### src/rtl/interrupt_controller.sv
// Priority interrupt controller: edge-detected requests, per-line enables, nested in-service
// tracking and sticky lost-request flags. Lower bit index means higher priority.
module interrupt_controller (
    input  logic       clk,
    input  logic       reset,
    input  logic [7:0] irq,
    input  logic [7:0] s_calli,
    input  logic       s_reti,
    input  logic       we_en,
    input  logic [7:0] en_in,
    output logic [7:0] min_bit_s,
    output logic [7:0] min_bit_a,
    output logic [7:0] int_a,
    output logic [7:0] lost
);

    logic [7:2] irq_q;
    logic [7:2] pend_q, pend_d;
    logic [7:2] lost_q, lost_d;
    logic [7:2] en_q, en_d;
    logic [7:2] rise;
    logic [7:0] int_a_q, int_a_d;
    logic [7:0] elig;
    logic [7:0] calli_low;
    logic [7:0] reti_clr;
    // Low on the first edge after reset so lines held high through reset raise no request.
    logic       armed_q;

    // Lines 1:0 are driven internally; their external inputs are intentionally dropped.
    logic unused_bits;
    assign unused_bits = ^{irq[1:0], en_in[1:0]};

    always_comb begin
        rise      = irq[7:2] & ~irq_q & {6{armed_q}};
        elig      = {pend_q, 2'b00} & {en_q, 2'b11} & ~int_a_q;
        // x & -x isolates the lowest set bit, i.e. the most urgent line.
        min_bit_s = elig & (~elig + 8'd1);
        min_bit_a = int_a_q & (~int_a_q + 8'd1);
        calli_low = s_calli & (~s_calli + 8'd1);
        reti_clr  = s_reti ? min_bit_a : 8'd0;
        int_a_d   = (int_a_q & ~reti_clr) | calli_low;
        // A fresh edge wins over a coincident dispatch of the same line.
        pend_d    = (pend_q & ~calli_low[7:2]) | rise;
        lost_d    = (we_en ? 6'd0 : lost_q) | (rise & pend_q);
        en_d      = we_en ? en_in[7:2] : en_q;
    end

    assign int_a = int_a_q;
    assign lost  = {lost_q, 2'b00};

    always_ff @(posedge clk) begin
        if (reset) begin
            irq_q   <= '0;
            pend_q  <= '0;
            lost_q  <= '0;
            en_q    <= '0;
            int_a_q <= '0;
            armed_q <= 1'b0;
        end else begin
            irq_q   <= irq[7:2];
            pend_q  <= pend_d;
            lost_q  <= lost_d;
            en_q    <= en_d;
            int_a_q <= int_a_d;
            armed_q <= 1'b1;
        end
    end

endmodule

### config.mk
export PLATFORM = asap7
export DESIGN_NAME = interrupt_controller
export DESIGN_NICKNAME = d
export VERILOG_FILES = /design/src/rtl/interrupt_controller.sv
export SDC_FILE = /design/constraint.sdc
export NUM_CORES = 1
export LEC_CHECK = 0
export ABC_AREA = 1
export ABC_CLOCK_PERIOD_IN_PS = 340
export BUFFER_PORTS_ARGS = -buffer_cell BUFx2_ASAP7_75t_R
export CAP_MARGIN = 20
export CORE_MARGIN = 1.5
export CORE_UTILIZATION = 30
export CORNER = WC
export DETAILED_ROUTE_END_ITERATION = 12
export SLEW_MARGIN = 25
export SYNTH_ARGS = -nofsm -noshare
export SYNTH_HDL_FRONTEND = slang
export SYNTH_SLANG_ARGS = --single-unit
### constraint.sdc
# times in ps, capacitances in fF
create_clock -name clk -period 340 [get_ports clk]
set_clock_uncertainty 5 [all_clocks]
set_input_delay 68 -clock clk [delete_from_list [all_inputs] [get_ports clk]]
set_output_delay 68 -clock clk [all_outputs]
set_load 10 [all_outputs]
# Word level (Yosys, flattened, before mapping)
# Index checks and enable logic that the tools add are counted.
dict set report word_totals {
  reg_bits 33
  input_bits 28
  out_inout_bits 32
  wordCells 31
}
dict set report op_classes {
  n_bitwise 19
  n_addsub 3
  n_mux 3
}
# op count
set op_table {}
lappend op_table {{$and A8 B8 Y8} 6}
lappend op_table {{$not A8 Y8} 4}
lappend op_table {{$add A8 B1 Y8 const B} 3}
lappend op_table {{$and A6 B6 Y6} 4}
lappend op_table {{$not A6 Y6} 2}
lappend op_table {{$or A6 B6 Y6} 2}
lappend op_table {{$mux W8} 1}
lappend op_table {{$or A8 B8 Y8} 1}
lappend op_table {{$mux W6} 1}
lappend op_table {{$mux W1} 1}

# Depth between registers and ports, before layout
# Gate-level depths: netlist of the first run.
dict set report logic_depth {
  ltp_word 7
  ltp_mapped 6
  ltp_nobuf 6
}

# Worst setup path after synthesis of the first run
# Ideal clock, no wire load.
dict set report synth_path {
  path_kind {register -> output}
  start {register int_a_q[2] (netlist: int_a[2])}
  end {output min_bit_s[3]}
  slack_ps -81.9
  path_stages_with_launch 5
  arrival_time_ps 348.9
  n_path_buf 0
  t_required_ps 267.0
  path_cell_list {DFFHQNx1 > INVx2 > OR3x2 > INVx2 > NOR2x1}
}
dict set report synth_via {
  elab_chain_len 5
}
# item line
set synth_rtl {}
lappend synth_rtl {{from (decl)} 22} ;# logic [7:0] int_a_q, int_a_d;
lappend synth_rtl {{from (signal assigned)} 64} ;# int_a_q <= int_a_d;
lappend synth_rtl {{$not A8 Y8} 35} ;# elig = {pend_q, 2'b00} & {en_q, 2'b11} & ~int_a_q;
lappend synth_rtl {{$and A8 B8 Y8} 35}
lappend synth_rtl {{$not A8 Y8} 37} ;# min_bit_s = elig & (~elig + 8'd1);
lappend synth_rtl {{$add A8 B1 Y8} 37}
lappend synth_rtl {{$and A8 B8 Y8} 37}
lappend synth_rtl {{to (decl)} 11} ;# output logic [7:0] min_bit_s,
# No other way between the ends.

# Worst setup path after layout of the first run
dict set report layout_path {
  start {register int_a_q[3] (netlist: int_a[3])}
  end {output min_bit_s[7]}
}
# The elaborated chain is that of the path after synthesis.

==> metrics, run 1 <==
outcome=finished with violations; failing checks=negative setup slack; maxcap violations=0; Cells after Synth=204; Overall Global Routing Usage=4.61%; Final period util=134%; Via Count=1827; fmax=2200 MHz; Tmin final=454 ps; Synth cell types=30; post-synthesis cell area=24.5 sq um; TritonCTS clock tree=done; Area Growth Syn to Fin=52.2%; # port buffers=51; M2 WL=214 microns; pwr dens=5320 nW/um^2; top routing layer used=M5; WHS=9.36 ps; Boundary Pins=60; DIE WIDTH=12.0 microns; 1st-iter DRT viols=26; slew margin rel.=55.3%; CTS root buf=BUFx2; setup tns final=-1220 ps; number of buffers created by CTS=5; H-tree lvl count=2; DP Cell Count=342; Reg clk slew, reported paths=49 ps; crit path capture type=output port; die height=12.0 microns; proportion of layout cells with a drive suffix above 1=52.7%; Avg Vias per Cell=5.02; num rows=33; DRC violations left=0; vias in the first global route=1849; Die Area=145 sq um; Crit Reg-Reg Startpoint=int_a[3]; Syn Area/Cell=0.120 sq um; Initial DRT Pass Iterations=3; RSZ-0062 raised after global routing=yes; final net count=325; final setup margin=-114 ps; remaining antenna violation count=0; peak supply drop=1.84 mV; Tightest Pin Transition=143 ps; wire length on M4=42 microns; total wire length=537 microns; # hold bufs at CTS=0; DP Worst Slack=-52.8 ps; RePlAce Congestion=0.517; Crit path required time=267 ps; startpoint types=flop; most frequent cells in the layout=62 x BUFx2, 33 x INVx1, 33 x DFFHQNx1; largest net degree at the start of global routing=17; register area share after synthesis=39.3%; Fin. Hold Viols=0; Worst Min Path Start=irq[7]; Clock Latency Late Sink=76 ps; CP Launch Point=int_a[3]; initial core utilization=30.5%; M3 Wirelength=247 microns; Final HPWL DP=443 microns; # fillers=441; Clock Path Buffers=2; Synth Register Bits=33; routed len/inst=1.48 microns; core footprint=80.4 sq um; Final Slew Violations=0; crit path DAT=381 ps; CP max FO=2; total leakage power=633 nW; Sink Count=33; Core Util, Final=46.4%; Non-Filler Instances=364; CP Class=flop to output port; min-delay worst type=primary input to flop; commonest non-fill, non-tap cell in the layout=BUFx2; Antenna diodes=0; grt ovf=0; setup violators final=17; Yosys warning count=1; first-pass GRT wire length=860 microns
through the flow:
stage | instance area [sq um] | total power, W
after detailed placement | 32.0 | 0.000144
final | 37.3 | 0.000198
after global placement | 32.0 | 0.000144
after global routing | 37.3 | 0.000204
after CTS | 36.1 | 0.000196
after floorplan | 25.3 | 0.000134
cells in the mapped netlist:
cell / number / share of area [%]
INVx1: 37 / 6.6
OR2x2: 2 / 0.71
BUFx12f: 1 / 1.1
NAND3x1: 1 / 0.66
OR3x2: 3 / 1.3
AND5x1: 1 / 0.48
NOR3x1: 2 / 1.3
OA211x2: 4 / 1.9
NOR2x2: 3 / 1.8
BUFx2: 6 / 1.8
BUFx4f: 2 / 0.95
DFFHQNx1: 33 / 39
AO21x1: 6 / 2.1
AND3x1: 5 / 1.8
INVx3: 1 / 0.30
TIELOx1: 1 / 0.18
NAND2x2: 1 / 0.60
NOR2x1: 25 / 8.9
NAND2x1: 15 / 5.4
OR4x1: 1 / 0.42
OAI21x1: 5 / 2.4
INVx8: 1 / 0.60
INVx2: 5 / 1.2
AOI21x1: 10 / 4.8
BUFx3: 5 / 1.8
OA21x2: 13 / 5.4
AND4x1: 2 / 0.83
AND2x2: 4 / 1.4
OR3x1: 8 / 2.9
NAND3x2: 1 / 1.2
final cells by class:
class | instances | area (sq um) | area share, %
Multi-Input combinational cell | 112 | 12.1 | 32.6
Timing Repair Buffer | 97 | 10.5 | 28.2
Sequential cell | 33 | 9.62 | 25.8
Inverter | 44 | 2.29 | 6.14
Tap cell | 66 | 1.92 | 5.16
Clock buffer | 7 | 0.554 | 1.49
Tie cell | 4 | 0.175 | 0.469
Clock inverter | 1 | 0.0729 | 0.196
metal layers:
metal	global-route usage [%]	up-vias
M7	0	-
M6	0	0
M5	2.00	0
M4	2.11	33
M3	9.02	75
M2	9.40	917
M1	-	802
worst paths after layout:
path / cells past startpoint / endpoint / slack (ps)
worst min register to register: 3 / pend_q[5] / 99
worst min-delay path: 3 / irq_q[7] / 9
worst max-delay path: 5 / min_bit_s[7] / -114
worst max register to register: 8 / int_a[7] / -14
kinds of logic (layout without fill, tap and decap cells):
kind of cell | after synthesis | after routing | share of synthesized area (%)
simple gates | 74 | 74 | 29.6
buf+inv | 58 | 149 | 14.3
compound gates | 38 | 38 | 16.6
flops | 33 | 33 | 39.3
other cells | 1 | 4 | 0.179
state kept, by name (all words and copies together) (netlist names):
name and cells:
en_q 6, lost_q 6, pend_q 6, irq_q 6, int_a 8, armed_q 1
power breakdown:
group          switching (W)  internal [W]  leakage (nW)
registers         0.00000241     0.0000940          90.3
logic              0.0000287     0.0000234           534
clock network      0.0000301     0.0000191          8.60
critical path, cell delays in order, from the launching register on:
cell and delay, ps:
DFFHQNx1 118, INVx8 18, OR3x2 64, NAND3x2 40, NOR3x2 27, BUFx6f 39
what timing repair did:
item / in CTS / in global routing
pin swaps: 9 / 4
setup buffers: 8 / 9
resized for setup: 97 / 13
setup endpoints to repair: 23 / 23
No activity file was read; power rests on OpenSTA's default activity.
==> run 2, diff against run 1 <==
Settings changed: PLACE_DENSITY set to 0.53.
==> run 2 against run 1 <==
Effect of this change:
- the flow still finishes with violations (negative setup slack)
- sequential share of layout area fell by 0.63 points
- global-route usage increased by 0.19 points
- register-to-register slack better by 18 ps
- core utilization rose by 1.2 points
- final cell count increased by 1.4%
- sequential power about the same
- combinational power increased by 2%
- largest cell class unchanged
- clock power rose by 22%
- maximum frequency shrank 1.4%
- first-iteration DRC count decreased by 31%
- count of clock-buffer cells in the layout grew 1
==> metrics, run 2 (synthesis results as in run 1) <==
# port buffers=51 (unchanged); first-pass GRT wire length=905 microns (+5.2%); startpoint types=flop; Overall Global Routing Usage=4.80% (+0.19 points); Tmin final=461 ps (+6.48 ps); num rows=33 (unchanged); initial core utilization=30.5% (unchanged); M2 WL=238 microns (+11%); H-tree lvl count=2 (unchanged); final setup margin=-121 ps (-6.48 ps); Crit path required time=267 ps (about the same); setup tns final=-1147 ps (+72.4 ps); Non-Filler Instances=369 (+1.4%); remaining antenna violation count=0 (unchanged); fmax=2170 MHz (-1.4%); Area Growth Syn to Fin=56.0%; Final Slew Violations=0 (unchanged); RePlAce Congestion=0.513 (-0.83%); commonest non-fill, non-tap cell in the layout=BUFx2; Reg clk slew, reported paths=49 ps (about the same); failing checks=negative setup slack; Avg Vias per Cell=5.10 (+1.7%); DIE WIDTH=12.0 microns (unchanged); Boundary Pins=60 (unchanged); proportion of layout cells with a drive suffix above 1=53.8% (+1.1 points); crit path capture type=output port; # fillers=454 (+2.9%); final net count=330 (+1.5%); 1st-iter DRT viols=18 (-31%); Initial DRT Pass Iterations=3 (unchanged); min-delay worst type=primary input to flop; max reg flops=8 (unchanged); Via Count=1883 (+3.1%); wire length on M4=44 microns (+4.8%); Placement Cell Area=32.3 sq um (+0.87%); Final HPWL DP=455 microns (+2.6%); slew margin rel.=53.3% (-2.0 points); core footprint=80.4 sq um (unchanged); vias in the first global route=1898 (+2.7%); most frequent cells in the layout=65 x BUFx2, 33 x INVx1, 33 x DFFHQNx1; die height=12.0 microns (unchanged); total wire length=550 microns (+2.4%); register area=9.62 sq um (unchanged); Die Area=145 sq um (unchanged); maxcap violations=0 (unchanged); pwr dens=5490 nW/um^2 (+3.2%); # hold bufs at CTS=0 (unchanged); Clock Latency Late Sink=75 ps (about the same); TritonCTS clock tree=done; M3 Wirelength=237 microns (-4.0%); CP Class=flop to output port; CTS root buf=BUFx2; Fin. Hold Viols=0 (unchanged); grt ovf=0 (unchanged); total leakage power=664 nW (+4.9%); multi-input logic area=12.2 sq um (+0.96%); Final period util=136% (+1.9 points); crit path DAT=388 ps (+6 ps); Tightest Pin Transition=149 ps (+6.27 ps); Antenna diodes=0 (unchanged); RSZ-0062 raised after global routing=yes; routed len/inst=1.49 microns (+1.0%); DRC violations left=0 (unchanged); largest net degree at the start of global routing=17 (unchanged); Clock Path Buffers=2 (unchanged); setup violators final=17 (unchanged); Sink Count=33 (unchanged); Final Cell Area=38.2 sq um (+2.5%); peak supply drop=1.92 mV (+4.2%); outcome=finished with violations; number of buffers created by CTS=5 (unchanged); CP max FO=3 (+1); DP Cell Count=346 (+1.2%)
==> run 2: cell types whose count changed in the layout (fill, tap and decap cells not counted), sizes merged <==
cell,previous run,this run
BUF,104,110
INV,45,44
==> run 2: cell type report <==
cell class	count	area share (%)
Tap cell	66	5.04
Tie cell	4	0.458
Timing Repair Buffer	102	29.2
Inverter	44	5.99
Multi-Input combinational cell	112	32.1
Clock buffer	8	2.10
Sequential cell	33	25.2
==> run 2: per-layer routing <==
metal  part of all wire, %  vias up  global-route usage [%]
M1                       -      812                       -
M2                      43      956                    11.0
M3                      43       84                    8.63
M4                     8.0       31                    2.00
M5                     5.5        0                    1.92
M6                       0        0                       0
M7                       0        -                       0
==> run 2: through the flow <==
step | setup slack (ps) | total power, W | hold slack, ps | util, %
6_report | -121 | 0.000210 | 11.5 | 47.5
5_1_grt | -139 | 0.000216 | 4.57 | 47.5
4_1_cts | -125 | 0.000208 | 9.50 | 45.7
3_5_place_dp | -59.0 | 0.000145 | 101 | 40.1
3_3_place_gp | -58.1 | 0.000145 | 99.6 | 40.1
2_1_floorplan | -45.1 | 0.000134 | 70.9 | -
==> run 2: final timing paths <==
kind | slack, ps | cells after the start | endpoint | start
max | -121 | 6 | min_bit_s[6] | int_a[3]
min | 11 | 3 | irq_q[2] | irq[2]
max reg2reg | 4 | 8 | int_a[7] | int_a[3]
min reg2reg | 96 | 3 | pend_q[6] | irq_q[6]
==> run 2: power breakdown <==
group / leakage (nW) / internal [W] / switching (W)
sequential: 90.3 / 0.0000940 / 0.00000214
clock: 12.7 / 0.0000297 / 0.0000304
combinational: 561 / 0.0000236 / 0.0000292
total: 664 / 0.000147 / 0.0000618
==> run 2: critical path, cell delays in order, from the launching register on <==
cell and delay (ps):
DFFHQNx1 94, BUFx6f 35, INVx8 9, OR3x2 61, NAND3x2 40, NOR3x2 32, BUFx6f 39
==> run 2: timing repair <==
action	in CTS	in global routing
pin swaps	5	4
setup endpoints to repair	23	23
resized for setup	97	26
setup buffers	5	16
